===== src/rtl/store_queue_unit_pkg.sv =====
// Shared definitions for the store queue: pop FSM states and width helpers.
package store_queue_unit_pkg;

  // Pop FSM: ISSUE sends the low beat of the head entry, SPLIT the high beat.
  typedef enum logic {
    S_ISSUE = 1'b0,
    S_SPLIT = 1'b1
  } sq_state_e;

  // Number of byte lanes in an SRAM word.
  function automatic int bytes_of(input int data_w);
    return data_w / 8;
  endfunction

  // Width of the in-word byte offset.
  function automatic int off_w_of(input int data_w);
    return $clog2(data_w / 8);
  endfunction

endpackage


===== src/rtl/store_queue_unit_if.sv =====
// Store request and data-SRAM write port bundle.
interface store_queue_unit_if #(
  parameter int DATA_W = 32,
  parameter int ADDR_W = 32
) ();
  localparam int BYTES = store_queue_unit_pkg::bytes_of(DATA_W);
  localparam int OFF_W = store_queue_unit_pkg::off_w_of(DATA_W);

  logic              st_valid;
  logic              st_ready;
  logic [ADDR_W-1:0] st_addr;
  logic [DATA_W-1:0] st_wdata;
  logic [OFF_W:0]    st_mode;
  logic              store_err;
  logic              sq_empty;
  logic              data_sram_req;
  logic              data_sram_addr_ok;
  logic [ADDR_W-1:0] data_sram_addr;
  logic [BYTES-1:0]  data_sram_we;
  logic [DATA_W-1:0] data_sram_wdata;

  // Producer side (pipeline stage / testbench), also owns the SRAM acceptance.
  modport master (
    output st_valid, st_addr, st_wdata, st_mode, data_sram_addr_ok,
    input  st_ready, store_err, sq_empty,
    input  data_sram_req, data_sram_addr, data_sram_we, data_sram_wdata
  );

  // Store queue side.
  modport slave (
    input  st_valid, st_addr, st_wdata, st_mode, data_sram_addr_ok,
    output st_ready, store_err, sq_empty,
    output data_sram_req, data_sram_addr, data_sram_we, data_sram_wdata
  );
endinterface


===== src/rtl/store_queue_unit_align.sv =====
// Combinational store decode: lane-shifts data and strobes over two words.
module store_queue_unit_align
  import store_queue_unit_pkg::*;
#(
  parameter int DATA_W = 32
) (
  input  logic [off_w_of(DATA_W)-1:0] i_off,
  input  logic [off_w_of(DATA_W):0]   i_mode,
  input  logic [DATA_W-1:0]           i_data,
  output logic [DATA_W-1:0]           o_lo,
  output logic [DATA_W-1:0]           o_hi,
  output logic [bytes_of(DATA_W)-1:0] o_strb_lo,
  output logic [bytes_of(DATA_W)-1:0] o_strb_hi,
  output logic                        o_split,
  output logic                        o_illegal
);
  localparam int BYTES = bytes_of(DATA_W);
  localparam int OFF_W = off_w_of(DATA_W);

  logic [2*BYTES-1:0]  w_size_mask_per [OFF_W+1];
  logic [2*BYTES-1:0]  w_size_mask;
  logic [2*BYTES-1:0]  w_strb;
  logic [2*DATA_W-1:0] w_lane_mask;
  logic [2*DATA_W-1:0] w_shifted;

  // One right-justified byte mask per mode bit; a mode bit i covers 2^i bytes.
  for (genvar gi = 0; gi <= OFF_W; gi++) begin : g_size
    assign w_size_mask_per[gi] = i_mode[gi] ? (2*BYTES)'((1 << (1 << gi)) - 1) : '0;
  end

  // Merge per-mode masks; illegal modes are flagged separately so the merge is don't-care there.
  always_comb begin
    w_size_mask = '0;
    for (int k = 0; k <= OFF_W; k++) begin
      w_size_mask = w_size_mask | w_size_mask_per[k];
    end
  end

  assign w_strb = w_size_mask << i_off;

  // Expand byte strobes to bit masks so lanes outside the store are forced to zero.
  for (genvar gi = 0; gi < 2*BYTES; gi++) begin : g_lane
    assign w_lane_mask[8*gi +: 8] = {8{w_strb[gi]}};
  end

  assign w_shifted = ({{DATA_W{1'b0}}, i_data} << {i_off, 3'b000}) & w_lane_mask;

  assign o_lo      = w_shifted[DATA_W-1:0];
  assign o_hi      = w_shifted[2*DATA_W-1:DATA_W];
  assign o_strb_lo = w_strb[BYTES-1:0];
  assign o_strb_hi = w_strb[2*BYTES-1:BYTES];
  assign o_split   = |w_strb[2*BYTES-1:BYTES];
  assign o_illegal = !$onehot(i_mode);
endmodule


===== src/rtl/store_queue_unit.sv =====
// Store queue: DEPTH-entry FIFO of pre-decoded stores feeding the data SRAM,
// issuing boundary-crossing stores as two consecutive beats.
module store_queue_unit
  import store_queue_unit_pkg::*;
#(
  parameter int DATA_W         = 32,
  parameter int ADDR_W         = 32,
  parameter int DEPTH          = 4,
  parameter int ALLOW_MISALIGN = 1
) (
  input  logic         clk,
  input  logic         reset,
  store_queue_unit_if.slave sq
);
  localparam int BYTES = bytes_of(DATA_W);
  localparam int OFF_W = off_w_of(DATA_W);
  localparam int PTR_W = $clog2(DEPTH);
  localparam int TAG_W = ADDR_W - OFF_W;

  // Entry storage: word tag plus both decoded beats.
  logic [TAG_W-1:0]  r_tag_mem [DEPTH];
  logic [DATA_W-1:0] r_lo_mem  [DEPTH];
  logic [DATA_W-1:0] r_hi_mem  [DEPTH];
  logic [BYTES-1:0]  r_slo_mem [DEPTH];
  logic [BYTES-1:0]  r_shi_mem [DEPTH];

  logic [PTR_W-1:0]  r_wr_ptr;
  logic [PTR_W-1:0]  r_rd_ptr;
  logic [PTR_W:0]    r_count;
  logic              r_err;
  sq_state_e         r_state;
  sq_state_e         w_state_next;

  logic [DATA_W-1:0] w_lo, w_hi;
  logic [BYTES-1:0]  w_slo, w_shi;
  logic              w_split, w_illegal;
  logic              w_full, w_push, w_drop, w_write, w_pop;
  logic [ADDR_W-1:0] w_base;
  logic              w_req;
  logic [ADDR_W-1:0] w_addr;
  logic [BYTES-1:0]  w_we;
  logic [DATA_W-1:0] w_wdata;

  store_queue_unit_align #(.DATA_W(DATA_W)) u_align (
    .i_off     (sq.st_addr[OFF_W-1:0]),
    .i_mode    (sq.st_mode),
    .i_data    (sq.st_wdata),
    .o_lo      (w_lo),
    .o_hi      (w_hi),
    .o_strb_lo (w_slo),
    .o_strb_hi (w_shi),
    .o_split   (w_split),
    .o_illegal (w_illegal)
  );

  assign w_full      = (r_count == (PTR_W+1)'(DEPTH));
  assign sq.st_ready = !reset && !w_full;
  assign w_push      = sq.st_valid && sq.st_ready;
  // A dropped store is still handshaken so the pipeline never stalls on it.
  assign w_drop      = w_illegal || (w_split && (ALLOW_MISALIGN == 0));
  assign w_write     = w_push && !w_drop;

  // Entry write; payload needs no reset since count gates its use.
  always_ff @(posedge clk) begin
    if (w_write) begin
      r_tag_mem[r_wr_ptr] <= sq.st_addr[ADDR_W-1:OFF_W];
      r_lo_mem[r_wr_ptr]  <= w_lo;
      r_hi_mem[r_wr_ptr]  <= w_hi;
      r_slo_mem[r_wr_ptr] <= w_slo;
      r_shi_mem[r_wr_ptr] <= w_shi;
    end
  end

  // Pointers, occupancy, drop pulse and FSM state.
  always_ff @(posedge clk) begin
    if (reset) begin
      r_wr_ptr <= '0;
      r_rd_ptr <= '0;
      r_count  <= '0;
      r_err    <= 1'b0;
      r_state  <= S_ISSUE;
    end else begin
      if (w_write) r_wr_ptr <= r_wr_ptr + 1'b1;
      if (w_pop)   r_rd_ptr <= r_rd_ptr + 1'b1;
      r_count <= r_count + (PTR_W+1)'(w_write) - (PTR_W+1)'(w_pop);
      r_err   <= w_push && w_drop;
      r_state <= w_state_next;
    end
  end

  assign w_base = {r_tag_mem[r_rd_ptr], {OFF_W{1'b0}}};

  // Pop FSM: selects the beat presented to the SRAM and decides when the head retires.
  always_comb begin
    w_state_next = r_state;
    w_req        = 1'b0;
    w_pop        = 1'b0;
    w_addr       = w_base;
    w_we         = '0;
    w_wdata      = '0;
    case (r_state)
      S_ISSUE: begin
        w_req = (r_count != '0);
        if (w_req) begin
          w_we    = r_slo_mem[r_rd_ptr];
          w_wdata = r_lo_mem[r_rd_ptr];
          if (sq.data_sram_addr_ok) begin
            if (|r_shi_mem[r_rd_ptr]) w_state_next = S_SPLIT;
            else                      w_pop        = 1'b1;
          end
        end
      end
      S_SPLIT: begin
        w_req   = 1'b1;
        w_addr  = w_base + ADDR_W'(BYTES);
        w_we    = r_shi_mem[r_rd_ptr];
        w_wdata = r_hi_mem[r_rd_ptr];
        if (sq.data_sram_addr_ok) begin
          w_pop        = 1'b1;
          w_state_next = S_ISSUE;
        end
      end
      default: w_state_next = S_ISSUE;
    endcase
  end

  assign sq.data_sram_req   = w_req;
  assign sq.data_sram_addr  = w_addr;
  assign sq.data_sram_we    = w_we;
  assign sq.data_sram_wdata = w_wdata;
  assign sq.store_err       = r_err;
  assign sq.sq_empty        = (r_count == '0) && (r_state == S_ISSUE);
endmodule


===== src/flat_wrapper.sv =====
// flat-port wrapper written by rule: the top's interface ports become plain ports
module store_queue_unit_flat import store_queue_unit_pkg::*;
#(
  parameter int DATA_W         = 32,
  parameter int ADDR_W         = 32,
  parameter int DEPTH          = 4,
  parameter int ALLOW_MISALIGN = 1
)
  (clk, reset, sq_st_valid, sq_st_addr, sq_st_wdata, sq_st_mode, sq_data_sram_addr_ok, sq_st_ready, sq_store_err, sq_sq_empty, sq_data_sram_req, sq_data_sram_addr, sq_data_sram_we, sq_data_sram_wdata);
  store_queue_unit_if #(.DATA_W(DATA_W), .ADDR_W(ADDR_W)) sq_i ();
  input  logic clk;
  input  logic reset;
  input wire logic [$bits(sq_i.st_valid)-1:0] sq_st_valid;
  input wire logic [$bits(sq_i.st_addr)-1:0] sq_st_addr;
  input wire logic [$bits(sq_i.st_wdata)-1:0] sq_st_wdata;
  input wire logic [$bits(sq_i.st_mode)-1:0] sq_st_mode;
  input wire logic [$bits(sq_i.data_sram_addr_ok)-1:0] sq_data_sram_addr_ok;
  output wire logic [$bits(sq_i.st_ready)-1:0] sq_st_ready;
  output wire logic [$bits(sq_i.store_err)-1:0] sq_store_err;
  output wire logic [$bits(sq_i.sq_empty)-1:0] sq_sq_empty;
  output wire logic [$bits(sq_i.data_sram_req)-1:0] sq_data_sram_req;
  output wire logic [$bits(sq_i.data_sram_addr)-1:0] sq_data_sram_addr;
  output wire logic [$bits(sq_i.data_sram_we)-1:0] sq_data_sram_we;
  output wire logic [$bits(sq_i.data_sram_wdata)-1:0] sq_data_sram_wdata;
  assign sq_i.st_valid = sq_st_valid;
  assign sq_i.st_addr = sq_st_addr;
  assign sq_i.st_wdata = sq_st_wdata;
  assign sq_i.st_mode = sq_st_mode;
  assign sq_i.data_sram_addr_ok = sq_data_sram_addr_ok;
  assign sq_st_ready = sq_i.st_ready;
  assign sq_store_err = sq_i.store_err;
  assign sq_sq_empty = sq_i.sq_empty;
  assign sq_data_sram_req = sq_i.data_sram_req;
  assign sq_data_sram_addr = sq_i.data_sram_addr;
  assign sq_data_sram_we = sq_i.data_sram_we;
  assign sq_data_sram_wdata = sq_i.data_sram_wdata;
  store_queue_unit #(.DATA_W(DATA_W), .ADDR_W(ADDR_W), .DEPTH(DEPTH), .ALLOW_MISALIGN(ALLOW_MISALIGN)) u_core (.clk(clk), .reset(reset), .sq(sq_i));
endmodule

===== config.mk =====
export PLATFORM = ihp-sg13g2
export DESIGN_NAME = store_queue_unit_flat
export DESIGN_NICKNAME = d
export VERILOG_FILES = /design/src/rtl/store_queue_unit_pkg.sv /design/src/rtl/store_queue_unit_if.sv /design/src/rtl/store_queue_unit_align.sv /design/src/rtl/store_queue_unit.sv /design/src/flat_wrapper.sv
export SDC_FILE = /design/constraint.sdc
export NUM_CORES = 1
export LEC_CHECK = 0
export BUFFER_PORTS_ARGS = -buffer_cell sg13g2_buf_4
export CORE_MARGIN = 24
export CORE_UTILIZATION = 60
export CTS_CLUSTER_SIZE = 8
export DETAILED_ROUTE_END_ITERATION = 8
export GPL_TIMING_DRIVEN = 0
export PLACE_DENSITY = 0.94
export SLEW_MARGIN = 20
export SYNTH_ARGS = -nofsm -noshare
export SYNTH_HDL_FRONTEND = slang
export SYNTH_SLANG_ARGS = --single-unit

===== constraint.sdc =====
create_clock -name clk -period 4.39 [get_ports clk]
set_input_delay 0.2195 -clock clk [delete_from_list [all_inputs] [get_ports clk]]
set_output_delay 0.2195 -clock clk [all_outputs]
set_load 0.005 [all_outputs]

===== ihp-sg13g2_excerpts/config.mk =====
# Some lines of ihp-sg13g2/config.mk
# The design's config.mk overrides what is set with ?=.
export DONT_USE_CELLS += \
sg13g2_lgcp_1 \
sg13g2_sighold \
sg13g2_slgcp_1 \
sg13g2_dfrbp_2
export MIN_ROUTING_LAYER    ?= Metal2
export MAX_ROUTING_LAYER    ?= Metal5

===== ihp-sg13g2_excerpts/tech.lef =====
# Some lines of ihp-sg13g2/lef/sg13g2_tech.lef
LAYER Metal2
  TYPE ROUTING ;
  DIRECTION VERTICAL ;
  PITCH 0.48 ;
  WIDTH 0.20 ;
END Metal2
LAYER Metal3
  TYPE ROUTING ;
  DIRECTION HORIZONTAL ;
  PITCH 0.42 ;
  WIDTH 0.20 ;
END Metal3
LAYER Metal4
  TYPE ROUTING ;
  DIRECTION VERTICAL ;
  PITCH 0.48 ;
  WIDTH 0.20 ;
END Metal4
LAYER Metal5
  TYPE ROUTING ;
  DIRECTION HORIZONTAL ;
  PITCH 0.42 ;
  WIDTH 0.20 ;
END Metal5
# Some lines of ihp-sg13g2/lef/sg13g2_stdcell.lef
SITE CoreSite
  CLASS CORE ;
  SIZE 0.48 BY 3.78 ;
END CoreSite

===== ihp-sg13g2_excerpts/setRC.tcl =====
# Some lines of ihp-sg13g2/setRC.tcl
# Resistance in kohm and capacitance in pF, per um of wire. Final timing uses extracted values instead.
set_layer_rc -layer Metal2 -resistance 2.53519E-03 -capacitance 1.69121E-04
set_layer_rc -layer Metal3 -resistance 1.54329E-03 -capacitance 1.82832E-04
set_layer_rc -layer Metal4 -resistance 6.31424E-04 -capacitance 1.66454E-04
set_layer_rc -layer Metal5 -resistance 6.84051E-04 -capacitance 8.57431E-05
set_wire_rc -signal -resistance 2.07259E-03 -capacitance 1.73072E-04
set_wire_rc -clock -resistance 2.48603E-03 -capacitance 1.44812E-04

===== ihp-sg13g2_excerpts/cells.lib =====
/* Parts of the Liberty data used for synthesis and timing (excerpt, values as in the source).
   Cells: for some kinds of gate, the type with the most instances after synthesis (run 1). Some
   cells of the worst setup path after layout (run 1) are included. Delay tables are given for some
   arcs of that path, cut to the rows and columns near its slews and loads. Where several tables fit
   an arc's edges, the slowest sets its delay; tables that set no delay on this path are left out.
   Other cells, attributes and tables are omitted. */
/* ihp-sg13g2/lib/sg13g2_stdcell_typ_1p20V_25C.lib */
library (sg13g2_stdcell_typ_1p20V_25C) {
  delay_model : table_lookup;
  capacitive_load_unit (1,pf);
  leakage_power_unit : "1pW";
  time_unit : "1ns";
  voltage_unit : "1V";
  nom_temperature : 25;
  nom_voltage : 1.2;
  operating_conditions (sg13g2_stdcell_typ_1p20V_25C) {
    process : 1;
    temperature : 25;
    voltage : 1.2;
  }
  lu_table_template (TIMING_DELAY_7x7ds1) {
    variable_1 : input_net_transition;
    variable_2 : total_output_net_capacitance;
  }
  cell (sg13g2_a22oi_1) {
    area : 10.8486;
    pin (Y) {
      direction : "output";
      function : "!((A1*A2)+(B1*B2))";
      max_capacitance : 0.3;
      timing () {
        related_pin : "A2";
        timing_sense : negative_unate;
        timing_type : combinational;
        when : "(A1 * B1)";
        cell_rise (TIMING_DELAY_7x7ds1) {
          index_1 ("0.0966, 0.174, 0.3294");
          index_2 ("0.001, 0.0234, 0.039");
          values ( \
            "0.0914372, 0.225951, 0.315976", \
            "0.110246, 0.254308, 0.345001", \
            "0.135567, 0.304329, 0.400462" \
          );
        }
      }
    }
    pin (A1) {
      direction : "input";
      capacitance : 0.00310361;
      rise_capacitance : 0.00308057;
      fall_capacitance : 0.00312665;
    }
    pin (A2) {
      direction : "input";
      capacitance : 0.00309569;
      rise_capacitance : 0.00314706;
      fall_capacitance : 0.00304433;
    }
    pin (B1) {
      direction : "input";
      capacitance : 0.00303787;
      rise_capacitance : 0.00317505;
      fall_capacitance : 0.0029007;
    }
    pin (B2) {
      direction : "input";
      capacitance : 0.00301539;
      rise_capacitance : 0.00307879;
      fall_capacitance : 0.002952;
    }
  }
  cell (sg13g2_and2_1) {
    area : 9.072;
    cell_leakage_power : 137.61;
    pin (X) {
      direction : "output";
      function : "(A*B)";
      max_capacitance : 0.3;
    }
    pin (A) {
      direction : "input";
      capacitance : 0.00254256;
      rise_capacitance : 0.00254437;
      fall_capacitance : 0.00254074;
    }
    pin (B) {
      direction : "input";
      capacitance : 0.00253612;
      rise_capacitance : 0.0025895;
      fall_capacitance : 0.00248274;
    }
  }
  cell (sg13g2_buf_1) {
    area : 7.2576;
    cell_leakage_power : 110.317;
    pin (X) {
      direction : "output";
      function : "A";
      max_capacitance : 0.3;
      timing () {
        related_pin : "A";
        timing_sense : positive_unate;
        timing_type : combinational;
        cell_rise (TIMING_DELAY_7x7ds1) {
          index_1 ("0.0186, 0.0966, 0.174, 0.3294, 0.6408");
          index_2 ("0.0648, 0.108, 0.18");
          values ( \
            "0.230819, 0.350969, 0.551218", \
            "0.26469, 0.385024, 0.585176", \
            "0.286279, 0.406452, 0.606907", \
            "0.317797, 0.437829, 0.63809", \
            "0.363637, 0.483223, 0.683356" \
          );
        }
      }
    }
    pin (A) {
      direction : "input";
      capacitance : 0.00226339;
      rise_capacitance : 0.00229273;
      fall_capacitance : 0.00223405;
    }
  }
  cell (sg13g2_dfrbpq_1) {
    area : 48.9888;
    cell_leakage_power : 510.516;
    pin (Q) {
      direction : "output";
      function : "IQ";
      max_capacitance : 0.3;
      timing () {
        related_pin : "CLK";
        timing_sense : non_unate;
        timing_type : rising_edge;
        cell_rise (TIMING_DELAY_7x7ds1) {
          index_1 ("0.0186, 0.0966, 0.174");
          index_2 ("0.001, 0.0234");
          values ( \
            "0.156312, 0.221556", \
            "0.193883, 0.259702", \
            "0.219552, 0.28525" \
          );
        }
      }
    }
    pin (CLK) {
      direction : "input";
      capacitance : 0.00276968;
      rise_capacitance : 0.00296935;
      fall_capacitance : 0.00253673;
    }
    pin (D) {
      direction : "input";
      capacitance : 0.00141962;
      rise_capacitance : 0.00140953;
      fall_capacitance : 0.00142972;
    }
    pin (RESET_B) {
      direction : "input";
      capacitance : 0.00508666;
      rise_capacitance : 0.00509659;
      fall_capacitance : 0.00507838;
    }
    ff (IQ,IQN) {
      clear : "RESET_B'";
      clocked_on : "CLK";
      next_state : "D";
    }
  }
  cell (sg13g2_inv_1) {
    area : 5.4432;
    pin (Y) {
      direction : "output";
      function : "!(A)";
      max_capacitance : 0.3;
      timing () {
        related_pin : "A";
        timing_sense : negative_unate;
        timing_type : combinational;
        cell_fall (TIMING_DELAY_7x7ds1) {
          index_1 ("0.174, 0.3294");
          index_2 ("0.001, 0.0234");
          values ( \
            "0.0504068, 0.151895", \
            "0.0639681, 0.20284" \
          );
        }
      }
    }
    pin (A) {
      direction : "input";
      capacitance : 0.00286745;
      rise_capacitance : 0.0029192;
      fall_capacitance : 0.00281571;
    }
  }
  cell (sg13g2_mux2_1) {
    area : 18.144;
    cell_leakage_power : 246.339;
    pin (X) {
      direction : "output";
      function : "(!S*A0)+(S*A1)";
      max_capacitance : 0.3;
    }
    pin (A0) {
      direction : "input";
      capacitance : 0.00278055;
      rise_capacitance : 0.00282301;
      fall_capacitance : 0.00273808;
    }
    pin (A1) {
      direction : "input";
      capacitance : 0.00288461;
      rise_capacitance : 0.0029269;
      fall_capacitance : 0.00284232;
    }
    pin (S) {
      direction : "input";
      capacitance : 0.00505031;
      rise_capacitance : 0.00509659;
      fall_capacitance : 0.00500403;
    }
  }
  cell (sg13g2_mux4_1) {
    area : 38.1024;
    pin (X) {
      direction : "output";
      function : "(A0*(!S0*!S1))+(A1*(S0*!S1))+(A2*(!S0*S1))+(A3*(S0*S1))";
      max_capacitance : 0.3;
      timing () {
        related_pin : "S0";
        timing_sense : negative_unate;
        timing_type : combinational;
        when : "(A2 * !A3 * S1)";
        cell_fall (TIMING_DELAY_7x7ds1) {
          index_1 ("0.174, 0.3294, 0.6408");
          index_2 ("0.0234, 0.039");
          values ( \
            "0.3404, 0.380296", \
            "0.377372, 0.417106", \
            "0.433161, 0.472763" \
          );
        }
      }
    }
    pin (A0) {
      direction : "input";
      capacitance : 0.0027824;
      rise_capacitance : 0.00282588;
      fall_capacitance : 0.00273892;
    }
    pin (A1) {
      direction : "input";
      capacitance : 0.00275974;
      rise_capacitance : 0.00280055;
      fall_capacitance : 0.00271894;
    }
    pin (A2) {
      direction : "input";
      capacitance : 0.00278105;
      rise_capacitance : 0.0028228;
      fall_capacitance : 0.0027393;
    }
    pin (A3) {
      direction : "input";
      capacitance : 0.00284281;
      rise_capacitance : 0.00288339;
      fall_capacitance : 0.00280222;
    }
    pin (S0) {
      direction : "input";
      capacitance : 0.00824878;
      rise_capacitance : 0.00983066;
      fall_capacitance : 0.0066669;
    }
    pin (S1) {
      direction : "input";
      capacitance : 0.00501805;
      rise_capacitance : 0.0050733;
      fall_capacitance : 0.0049628;
    }
  }
  cell (sg13g2_nor2_1) {
    area : 7.2576;
    cell_leakage_power : 82.9235;
    pin (Y) {
      direction : "output";
      function : "!(A+B)";
      max_capacitance : 0.3;
    }
    pin (A) {
      direction : "input";
      capacitance : 0.00304068;
      rise_capacitance : 0.00301218;
      fall_capacitance : 0.00306918;
    }
    pin (B) {
      direction : "input";
      capacitance : 0.00291906;
      rise_capacitance : 0.00299277;
      fall_capacitance : 0.00284534;
    }
  }
}

# --- Cells and area after synthesis (run 1), for the excerpt's cell types ---
synth_cells_by_type:
  columns: ["cell", "n", "area_um2"]
  rows:
  - ["mux2_1", 389, 7058.0]
  - ["dfrbpq_1", 383, 18762.7]
  - ["mux4_1", 93, 3543.5]
  - ["buf_1", 70, 508.0]
  - ["nor2_1", 53, 384.7]
  - ["and2_1", 49, 444.5]
  - ["a22oi_1", 45, 488.2]
  - ["inv_1", 43, 234.1]
  - ["other types (26)", 231, 2948.4]
  - ["all cells", 1356, 34372.1]

# --- Cell delays on the worst setup path of the routed design (run 1) ---
# Extracted parasitics: loads include the wires, and delays are computed at the effective capacitance, not at the whole load.
layout_path_start:
  path_type: "register to output"
  launch_clock_arrival_ns: 0.3179
layout_path_arcs:
  columns: ["cell", "arc", "edge_in_out", "input_wire_delay_ns", "in_slew_ns", "fanout", "load_pF", "arc_delay_ns"]
  rows:
  - ["dfrbpq_1", "CLK -> Q", "rise -> rise", 0.0000, 0.0252, 1, 0.0177, 0.2082]
  - ["buf_16", "A -> X", "rise -> rise", 0.0001, 0.0798, 5, 0.0680, 0.0984]
  - ["buf_16", "A -> X", "rise -> rise", 0.0018, 0.0324, 3, 0.0395, 0.0700]
  - ["buf_1", "A -> X", "rise -> rise", 0.0002, 0.0240, 8, 0.1095, 0.3560]
  - ["buf_8", "A -> X", "rise -> rise", 0.0028, 0.4471, 3, 0.0336, 0.1869]
  - ["buf_1", "A -> X", "rise -> rise", 0.0006, 0.0474, 8, 0.1024, 0.3457]
  - ["buf_1", "A -> X", "rise -> rise", 0.0025, 0.4188, 8, 0.0778, 0.3662]
  - ["buf_2", "A -> X", "rise -> rise", 0.0023, 0.3207, 3, 0.0354, 0.2079]
  - ["buf_1", "A -> X", "rise -> rise", 0.0003, 0.0876, 8, 0.1177, 0.4051]
  - ["mux4_1", "S0 -> X", "rise -> fall", 0.0036, 0.4801, 1, 0.0237, 0.4047]
  - ["a22oi_1", "A2 -> Y", "fall -> rise", 0.0008, 0.1063, 1, 0.0184, 0.1990]
  - ["inv_1", "A -> Y", "rise -> fall", 0.0004, 0.1890, 1, 0.0050, 0.0705]
  - ["buf_4", "A -> X", "fall -> fall", 0.0001, 0.0492, 1, 0.0124, 0.0851]
layout_path_end:
  arrival_time_ns: 3.3373
  t_required_ns: 4.1705
  slack_ns: 0.8332

==> results of run 1 <==
[sequential cells by signal (all words and copies together) (netlist names), named ones only]
register             cells
u_core.r_lo_mem        128
u_core.r_tag_mem       120
u_core.r_hi_mem         96
u_core.r_slo_mem        16
u_core.r_shi_mem        12
u_core.r_count           3
u_core.r_rd_ptr          2
u_core.r_wr_ptr          2
u_core.r_state           1
u_core.sq.store_err      1
[power breakdown]
group | switching [mW] | total (mW) | internal (mW)
clock network | 0.986 | 2.72 | 1.73
logic | 0.549 | 1.29 | 0.744
registers | 0.142 | 5.39 | 5.25
total | 1.68 | 9.40 | 7.73
[routing by layer]
layer | up-vias | global-route usage
Metal5 | - | 0
Metal4 | 8 | 0.00860
Metal1 | 6225 | -
Metal2 | 6166 | 0.302
Metal3 | 542 | 0.160
[per-stage QoR]
step | power, mW | hold WS, ns | cells
finish | 9.40 | 0.0583 | 2014
global route | 9.63 | 0.0244 | 2014
CTS | 9.39 | 0.0306 | 2014
detailed placement | 6.68 | 0.309 | 1956
global placement | 6.60 | 0.302 | 1873
floorplan | 6.21 | 0.288 | 1739
[kinds of logic after synthesis]
family / Yosys count / synth area share
compound gates: 76 / 0.0231
xor+xnor: 33 / 0.0139
buf+inv: 189 / 0.0576
flops: 383 / 0.546
mux: 482 / 0.308
other cells: 2 / 0.000422
simple gates: 191 / 0.0506
[Yosys cell counts, types with 9 or more instances]
cell type / count
nor2_1: 53
nand2_1: 19
xnor2_1: 19
nor3_1: 17
dfrbpq_1: 383
o21ai_1: 9
buf_8: 22
mux4_1: 93
a21oi_1: 16
a22oi_1: 45
and2_1: 49
mux2_1: 389
inv_1: 43
nor4_1: 9
xor2_1: 14
nor2b_1: 11
buf_4: 29
nand3_1: 9
buf_1: 70
buf_2: 23
[final cells by class]
cell class                 count  area [um2]
sequential                   383       18800
fill                        1953       13900
timing repair buffer         217        2550
clock inverter                 1        5.44
multi-input combinational    782       13600
tie                          385        2790
inverter                      43         234
clock buffer                  57        2390
buffer                       146        1750
[worst paths after layout]
path,slack (ns),endpoint,cells after the start,from
max,0.83,sq_data_sram_wdata[7],12,flop
min,0.06,u_core.sq.store_err,2,sq_st_valid
max reg2reg,2.00,u_core.r_lo_mem[0][29],13,u_core.r_count[0]
min reg2reg,0.31,u_core.r_lo_mem[3][5],1,u_core.r_lo_mem[3][5]
==> out/summary.txt, run 1 <==
status = finished, final reports clean
CP dominant cell by count = buf_1
max-fanout violation count = 0
skew final = 0.0101 ns
WP buf/inv = 10
Cell Pwr Density = 223 nW/um2
CTS Buf Count = 57
grt ovf = 0
CP max stage delay = 0.41 ns
post-place setup slack = 1.21 ns
Ports = 143
first-pass GRT wire length = 107000 um
slowest CP cell = buf_1
final instance area = 42100 um2
setup total negative slack = 0 ns
top_reg_cell synth = dfrbpq_1
share of the synthesized area in the top cell type = 0.546
die width = 287 um
Post-CTS Setup Bufs = 0
post-route ant nets = 0
Worst Tran Pin Value = 0.507 ns
initial core utilization = 0.614
Cell Area, Synth = 34400 um2
Max VDD drop = 3.07 mV
core area = 56000 um2
die height = 287 um
sequential fraction of the synthesis area = 0.546
Tcrit/Tclk final = 0.810
Yosys reg bits = 383
most common cell after layout, fill and taps aside = mux2_1
cell taking the most area after synthesis = dfrbpq_1
final worst path period need = 3.56 ns
HPWL reported at the end of detailed placement = 55200 um
Tap Cells = 0
Reg clk slew, reported paths = 0.03 ns
RSZ-0062 raised after global routing = no
CTS Sinks = 383
WL/cell = 36.0 um
slew margin rel. = 0.798
Via density = 6.43
Metal2 WL = 39500 um
P_leak = 1240 nW
DR pass1 iterations = 5
Synth area leaders = dfrbpq_1, mux2_1, mux4_1
CTS H-Tree Depth = 3
Avg Cell Area, Syn = 25.3 um2
DR iter-0 viols = 939
cells after synthesis = 1356
CP cell instances = buf_16 -> buf_16 -> buf_1 -> buf_8 -> buf_1 -> buf_1 -> buf_2 -> buf_1 -> mux4_1 -> a22oi_1 -> inv_1 -> buf_4
hold buffer count at cts = 0
most frequent cells in the layout = mux2_1, dfrbpq_1, tiehi
Inserted Diodes = 0
ratio of cells with drive above 1 in the final layout = 0.135
final hold viol count = 0
die area = 82600 um2
GR Util All Layers = 0.114
count of cell types in the netlist = 34
via count = 12900
Setup CP Type = reg2out
DR WL Metal3 = 28600 um
max-cap viol count = 0
number of global-route vias before repair = 13400
fmax = 0.281 GHz
PostCTS Resize Cnt = 0
# DRC = 0
nets@finish = 2086
CP Data Required Time = 4.17 ns
CP Capture Type = output pin
fin util = 0.751
CP Max Fanout = 8
Final Slew Violations = 0
P&R area growth vs syn = 22.5%
Worst Slack Setup Final = 0.833 ns
routed wire length = 72500 um
Root Buffer = buf_8
HP Class = in2reg
antenna violations before repair = 0
CTS max path bufs = 3
Critical Path AT = 3.34 ns
kind of cell with the highest combined delay on the critical path = buffers and inverters
Setup crit start kind = flop
worst skew pair latency = 0.33 ns
yosys warns = 1
FP Rows = 62
placed cell area = 39700 um2
CTS tree = built
largest net degree at the start of global routing = 9
IO buf count = 134
max layer used = Metal5
wire length on Metal4 = 4310 um
setup violators final = 0
GP Congestion = 0.560
Note: power is estimated with default switching activity, not from simulation.
==> inputs of run 2 (changes only) <==
==> constraint.sdc (replaced) <==
create_clock -name clk -period 3.7 [get_ports clk]
set_input_delay 0.185 -clock clk [delete_from_list [all_inputs] [get_ports clk]]
set_output_delay 0.185 -clock clk [all_outputs]
set_load 0.005 [all_outputs]
==> run 2 against run 1 <==
  * Combinational power increased by 19%
  * Global-route usage unchanged
  * Largest cell class unchanged
  * Count of clock-buffer cells in the layout unchanged
  * Clock skew about the same
  * Critical path depth unchanged
  * Final cell count about the same
  * Flip-flop and latch count unchanged
==> out/summary.txt, run 2 (same netlist as run 1, synthesis figures left out) <==
status = finished, final reports clean (unchanged)
Top Registers = u_core.r_lo_mem x128, u_core.r_tag_mem x120, u_core.r_hi_mem x96 (unchanged)
post-route ant nets = 0 (unchanged)
antenna violations before repair = 0 (unchanged)
die height = 287 um (unchanged)
grt ovf = 0 (unchanged)
nets@finish = 2087 (was 2086)
largest net degree at the start of global routing = 9 (unchanged)
Reg clk slew, reported paths = 0.03 ns (about the same)
max-cap viol count = 0 (unchanged)
Final Power = 11.2 mW (was 9.40 mW)
most common cell after layout, fill and taps aside = mux2_1 (unchanged)
CTS tree = built (unchanged)
Inserted Diodes = 0 (unchanged)
WL/cell = 35.9 um (was 36.0 um)
Ports = 143 (unchanged)
max-fanout violation count = 0 (unchanged)
RSZ-0062 raised after global routing = no (unchanged)
worst skew pair latency = 0.33 ns (about the same)
fin util = 0.752 (was 0.751)
DR pass1 iterations = 4 (was 5)
Power Internal = 9.17 mW (was 7.73 mW)
Root Buffer = buf_8 (unchanged)
max reg flops = 128 (unchanged)
GP Congestion = 0.560 (unchanged)
Seq pwr share = 0.573 (about the same)
initial core utilization = 0.614 (unchanged)
CP Capture Type = output pin (unchanged)
Final Slew Violations = 0 (unchanged)
CTS max path bufs = 3 (unchanged)
fmax = 0.284 GHz
DR iter-0 viols = 952 (was 939)
routed wire length = 72400 um (was 72500 um)
CTS H-Tree Depth = 3 (unchanged)
WHS = 0.0581 ns (was 0.0583 ns)
HPWL reported at the end of detailed placement = 55200 um (unchanged)
Max VDD drop = 3.65 mV (was 3.07 mV)
via count = 12900 (about the same)
most frequent cells in the layout = mux2_1, dfrbpq_1, tiehi (unchanged)
DR WL Metal3 = 28700 um (was 28600 um)
CP Data Required Time = 3.51 ns (was 4.17 ns)
IO buf count = 134 (unchanged)
Metal2 WL = 39400 um (was 39500 um)
CTS Sinks = 383 (unchanged)
final hold viol count = 0 (unchanged)
P&R area growth vs syn = 22.5% (about the same)
wire length on Metal4 = 4330 um (was 4310 um)
number of global-route vias before repair = 13400 (about the same)
Setup CP Type = reg2out (unchanged)
final instance area = 42100 um2 (about the same)
HP Class = in2reg (unchanged)
Tap Cells = 0 (unchanged)
Cell Pwr Density = 265 nW/um2 (was 223 nW/um2)
die width = 287 um (unchanged)
Psw = 1.99 mW (was 1.68 mW)
GR Util All Layers = 0.114 (unchanged)
ratio of cells with drive above 1 in the final layout = 0.135 (about the same)
CTS Buf Count = 57 (unchanged)
die area = 82600 um2 (unchanged)
final worst path period need = 3.52 ns
largest reg by FF count = u_core.r_lo_mem (unchanged)
first-pass GRT wire length = 107000 um (about the same)
Worst Tran Pin Value = 0.508 ns (was 0.507 ns)
Tcrit/Tclk final = 0.951
CP Max Fanout = 8 (unchanged)
# DRC = 0 (unchanged)
skew final = 0.00964 ns (was 0.0101 ns)
setup total negative slack = 0 ns (unchanged)
Via density = 6.41 (was 6.43)
FP Rows = 62 (unchanged)
Critical Path AT = 3.33 ns (was 3.34 ns)
core area = 56000 um2 (unchanged)
placed cell area = 39700 um2 (unchanged)
Clk pwr share = 0.289 (about the same)
setup violators final = 0 (unchanged)
slew margin rel. = 0.798 (about the same)
Setup crit start kind = flop (unchanged)
P_leak = 1240 nW (about the same)
Comb power frac = 0.137 (was 0.138)
Switching Fraction = 0.178 (about the same)
run 2: changes by cell type in the layout (fill, tap and decap cells not counted), sizes merged:
| cell | before | now |
|---|---|---|
| dlygate4sd3 | 0 | 1 |
run 2: layout make-up:
cell class / count / area, um2
flip-flops and latches: 383 / 18800
tie cells: 385 / 2790
clock buffers: 57 / 2390
multi-input cells: 782 / 13600
plain buffers: 146 / 1750
repair buffers: 218 / 2560
clock inverters: 1 / 5.44
inverters: 43 / 234
fillers: 1951 / 13900
run 2: layer usage:
| metal | share of wire | vias up | track usage |
|---|---|---|---|
| Metal5 | 0.00039 | - | 0 |
| Metal4 | 0.060 | 4 | 0.00860 |
| Metal3 | 0.40 | 529 | 0.160 |
| Metal2 | 0.54 | 6157 | 0.302 |
| Metal1 | - | 6230 | - |
run 2: per-stage QoR:
stage / std cells / setup WS, ns
final: 2015 / 0.182
after global routing: 2015 / 0.00798
after CTS: 2015 / 0.129
after detailed placement: 1956 / 0.553
after global placement: 1873 / 1.69
after floorplan: 1739 / 2.19
run 2: worst max-delay path: stages, from the launching register on:
cell	delay (ns)
dfrbpq_1	0.21
buf_16	0.10
buf_16	0.07
buf_1	0.36
buf_8	0.19
buf_1	0.35
buf_1	0.37
buf_2	0.21
buf_1	0.41
mux4_1	0.40
a22oi_1	0.18
inv_1	0.07
buf_4	0.08
run 2: path summary, 6_finish.rpt:
| kind | cells past startpoint | to | from | slack (ns) |
|---|---|---|---|---|
| worst max register to register | 13 | u_core.r_lo_mem[0][29] | u_core.r_count[0] | 1.31 |
| worst min-delay path | 2 | u_core.r_tag_mem[3][24] | sq_st_addr[26] | 0.06 |
| worst max-delay path | 12 | sq_data_sram_wdata[7] | flop | 0.18 |
| worst min register to register | 1 | u_core.r_lo_mem[3][5] | u_core.r_lo_mem[3][5] | 0.31 |
run 2: power groups by stage:
stage                     Combinational, mW  Clock [mW]  Sequential, mW
final                                  1.53        3.23            6.40
after global routing                   1.64        3.36            6.42
after CTS                              1.52        3.22            6.39
after detailed placement               1.49           0            6.43
after global placement                 1.43           0            6.40
after floorplan                       0.999           0            6.37
run 2: timing repair:
| item | in CTS | in global routing |
|---|---|---|
| hold buffers | 1 | 0 |
| hold endpoints to repair | 1 | 0 |
| setup buffers | 0 | 0 |
| resized for setup | 0 | 0 |
==> inputs of run 3 (changes only) <==
--- a/config.mk
+++ b/config.mk
@@ -5,7 +5,9 @@
 export SDC_FILE = /design/constraint.sdc
 export NUM_CORES = 1
 export LEC_CHECK = 0
+export ABC_AREA = 1
 export BUFFER_PORTS_ARGS = -buffer_cell sg13g2_buf_4
+export CORE_ASPECT_RATIO = 1.4
 export CORE_MARGIN = 24
 export CORE_UTILIZATION = 60
 export CTS_CLUSTER_SIZE = 8
==> run 3 against run 2 <==
  * Count of clock-buffer cells in the layout unchanged
  * Power up 18%
  * Via count rose by 50%
  * Routed wire length grew 34%
  * Synthesized cell count up 64%
  * Core utilization rose by 0.98 points
  * Sequential power is 9.8% higher
  * Clock power increased by 6.8%
  * Die area is 1.9% higher
  * Register-to-register slack improved by 0.06 ns
==> out/summary.txt, run 3 <==
Psw = 3.06 mW (was 1.99 mW)
worst reg2reg path startpoint = u_core.r_count[1] (was u_core.r_count[0])
FILL cells = 2073 (was 1951)
Critical Path AT = 3.33 ns (about the same)
WL/cell = 33.0 um (was 35.9 um)
most frequent cells in the layout = dfrbpq_1, tiehi, o21ai_1 (was mux2_1, dfrbpq_1, tiehi)
Tcrit/Tclk final = 0.950 (was 0.951)
worst skew pair latency = 0.28 ns (was 0.33 ns)
Top Registers = u_core.r_lo_mem x128, u_core.r_tag_mem x120, u_core.r_hi_mem x96 (unchanged)
Seq pwr share = 0.535 (was 0.573)
P&R area growth vs syn = 24.2% (was 22.5%)
final instance area = 43500 um2 (was 42100 um2)
Cell Area, Synth = 35000 um2 (was 34400 um2)
nets@finish = 3021 (was 2087)
Layout Cells excl Fill = 2949 (was 2015)
Clk pwr share = 0.262 (was 0.289)
DR pass1 iterations = 5 (was 4)
hold buffer count at cts = 0 (was 1)
Setup crit start kind = flop (unchanged)
share of the synthesized area in the top cell type = 0.536 (was 0.546)
setup violators final = 0 (unchanged)
final worst path period need = 3.51 ns (was 3.52 ns)
skew final = 0.0107 ns (was 0.00964 ns)
max reg flops = 128 (unchanged)
Tap Cells = 0 (unchanged)
initial core utilization = 0.613 (was 0.614)
yosys warns = 1 (unchanged)
Inserted Diodes = 0 (unchanged)
Power Internal = 10.1 mW (was 9.17 mW)
CP cell instances = buf_8 -> buf_16 -> buf_2 -> buf_8 -> buf_2 -> buf_2 -> buf_2 -> buf_2 -> buf_1 -> buf_2 -> buf_1 -> buf_1 -> buf_2 -> buf_2 -> buf_2 -> buf_2 -> buf_2 -> o21ai_1 -> nand3_1 -> o21ai_1 -> buf_4 (was buf_16 -> buf_16 -> buf_1 -> buf_8 -> buf_1 -> buf_1 -> buf_2 -> buf_1 -> mux4_1 -> a22oi_1 -> inv_1 -> buf_4)
Final Slew Violations = 0 (unchanged)
core area = 57100 um2 (was 56000 um2)
Root Buffer = buf_16 (was buf_8)
status = finished, final reports clean (unchanged)
R2R depth = 13 (unchanged)
P_leak = 1220 nW (was 1240 nW)
Final Power = 13.2 mW (was 11.2 mW)
max-cap viol count = 0 (unchanged)
Reg clk slew, reported paths = 0.02 ns (was 0.03 ns)
setup total negative slack = 0 ns (unchanged)
slowest CP cell = dfrbpq_1 (was buf_1)
main combinational cell family by area after synthesis = compound AO/OA/AOI/OAI gates (was multiplexers)
CP max stage delay = 0.19 ns (was 0.41 ns)
slew margin rel. = 0.850 (was 0.798)
RSZ-0062 raised after global routing = no (unchanged)
xor/xnor cell area share of the yosys netlist = 0.00830 (was 0.0139)
Min-Delay Path Depth = 2 (unchanged)
Critical Path End = sq_data_sram_we[1] (was sq_data_sram_wdata[7])
post-synthesis mux area share = 0.0591 (was 0.308)
routed wire length = 97300 um (was 72400 um)
Setup CP Type = reg2out (unchanged)
Metal2 WL = 44300 um (was 39400 um)
wire length on Metal4 = 16900 um (was 4330 um)
post-synthesis simple-gate area fraction = 0.130 (was 0.0506)
largest net degree at the start of global routing = 9 (unchanged)
Register-to-Register Setup Slack = 1.37 ns (was 1.31 ns)
CP dominant cell by count = buf_2 (was buf_1)
compound-cell area share of the yosys netlist = 0.185 (was 0.0231)
CP Max Fanout = 8 (unchanged)
DR WL Metal3 = 35500 um (was 28700 um)
largest reg by FF count = u_core.r_lo_mem (unchanged)
HPWL reported at the end of detailed placement = 74600 um (was 55200 um)
HP Class = in2reg (unchanged)
IO buf count = 136 (was 134)
Post-CTS Setup Bufs = 0 (unchanged)
Comb power frac = 0.203 (was 0.137)
fmax = 0.285 GHz (was 0.284 GHz)
Via density = 6.57 (was 6.41)
# DRC = 0 (unchanged)
Cell Pwr Density = 303 nW/um2 (was 265 nW/um2)
CTS Sinks = 383 (unchanged)
CP Data Required Time = 3.51 ns (about the same)
Synth area leaders = dfrbpq_1, o21ai_1, a21oi_1 (was dfrbpq_1, mux2_1, mux4_1)
Ports = 143 (unchanged)
number of global-route vias before repair = 18300 (was 13400)
Worst Tran Pin Value = 0.375 ns (was 0.508 ns)
Switching Fraction = 0.232 (was 0.178)
final hold viol count = 0 (unchanged)
WP buf/inv = 18 (was 10)
cell taking the most area after synthesis = dfrbpq_1 (unchanged)
placed cell area = 40800 um2 (was 39700 um2)
RR Endpoint = u_core.r_tag_mem[2][28] (was u_core.r_lo_mem[0][29])
count of cell types in the netlist = 31 (was 34)
cells after synthesis = 2221 (was 1356)
first-pass GRT wire length = 143000 um (was 107000 um)
FP Rows = 74 (was 62)
Yosys reg bits = 383 (unchanged)
Avg Cell Area, Syn = 15.8 um2 (was 25.3 um2)
most numerous cell in the Yosys netlist = dfrbpq_1 (was mux2_1)
CP Capture Type = output pin (unchanged)
top_reg_cell synth = dfrbpq_1 (unchanged)
die area = 84100 um2 (was 82600 um2)
DR iter-0 viols = 2019 (was 952)
GR Util All Layers = 0.148 (was 0.114)
kind of cell with the highest combined delay on the critical path = buffers and inverters (unchanged)
ratio of cells with drive above 1 in the final layout = 0.0905 (was 0.135)
CTS H-Tree Depth = 3 (unchanged)
CTS Buf Count = 57 (unchanged)
via count = 19400 (was 12900)
grt ovf = 0 (unchanged)
antenna violations before repair = 0 (unchanged)
Max VDD drop = 3.54 mV (was 3.65 mV)
top post-synthesis cells by count = dfrbpq_1, o21ai_1, a21oi_1, nand2_1, inv_1 (was mux2_1, dfrbpq_1, mux4_1, buf_1, nor2_1)
post-route ant nets = 0 (unchanged)
fin util = 0.762 (was 0.752)
DP Cell Count = 2891 (was 1956)
sequential fraction of the synthesis area = 0.536 (was 0.546)
die height = 334 um (was 287 um)
CP Depth = 21 (was 12)
GP Congestion = 0.555 (was 0.560)
CTS tree = built (unchanged)
die width = 252 um (was 287 um)
CTS max path bufs = 3 (unchanged)
max-fanout violation count = 0 (unchanged)
-- run 3: cell count changes after synthesis, sizes merged, moves of 14 or more --
cell and change:
o21ai +340, buf +36, mux4 -93, nor2 +83, nor2b +14, and2 -38, mux2 -275, nand2 +297
a22oi -30, nand3 +34, inv +184, a21oi +323, or2 +24
-- run 3: stage by stage --
step / hold slack (ns) / worst slack, ns
floorplan: 0.261 / 1.95
global placement: 0.277 / 1.37
detailed placement: 0.280 / 0.146
CTS: 0.0549 / 0.0546
global route: 0.0475 / 0.0227
finish: 0.0854 / 0.186
-- run 3: worst min path at each step --
stage / from / slack (ns) / to
floorplan: sq_data_sram_addr_ok / 0.26 / u_core.r_state
global placement: u_core.r_slo_mem[0][3] / 0.28 / u_core.r_slo_mem[0][3]
detailed placement: u_core.r_slo_mem[0][3] / 0.28 / u_core.r_slo_mem[0][3]
CTS: sq_data_sram_addr_ok / 0.05 / u_core.r_state
global route: sq_data_sram_addr_ok / 0.05 / u_core.r_state
finish: sq_data_sram_addr_ok / 0.09 / u_core.r_state
-- run 3: layout make-up --
type | count | area [um2] | area share
multi-input combinational | 1427 | 13400 | 0.308
tie | 385 | 2790 | 0.0643
timing repair buffer | 287 | 3090 | 0.0711
sequential | 383 | 18800 | 0.432
clock buffer | 57 | 2590 | 0.0595
inverter | 227 | 1250 | 0.0288
buffer | 182 | 1590 | 0.0367
clock inverter | 1 | 5.44 | 0.000125
-- run 3: what timing repair did --
action,CTS,global route
gates cloned,0,0
endpoints found under the setup margin,25,34
resized for setup,5,5
-- run 3: cell families (layout without fill, tap and decap cells) --
kind of cell,count (synthesis),count (layout)
buf+inv,409,754
mux,114,114
xor+xnor,20,20
other cells,2,385
flops,383,383
simple gates,585,585
compound gates,708,708
-- run 3: power by group through the flow --
stage	Sequential, mW	Combinational, mW	Clock (mW)
after floorplan	6.96	1.45	0
after detailed placement	7.05	2.55	0
after global placement	7.00	2.31	0
after global routing	7.08	2.88	3.57
after CTS	7.02	2.61	3.43
final	7.03	2.67	3.45
-- run 3: layer usage --
metal   vias to the layer above  part of all wire  GRT usage
Metal1                     8708                 -          -
Metal2                     8813              0.46      0.379
Metal3                     1771              0.37      0.189
Metal4                       81              0.17     0.0504
Metal5                        -            0.0052   0.000690
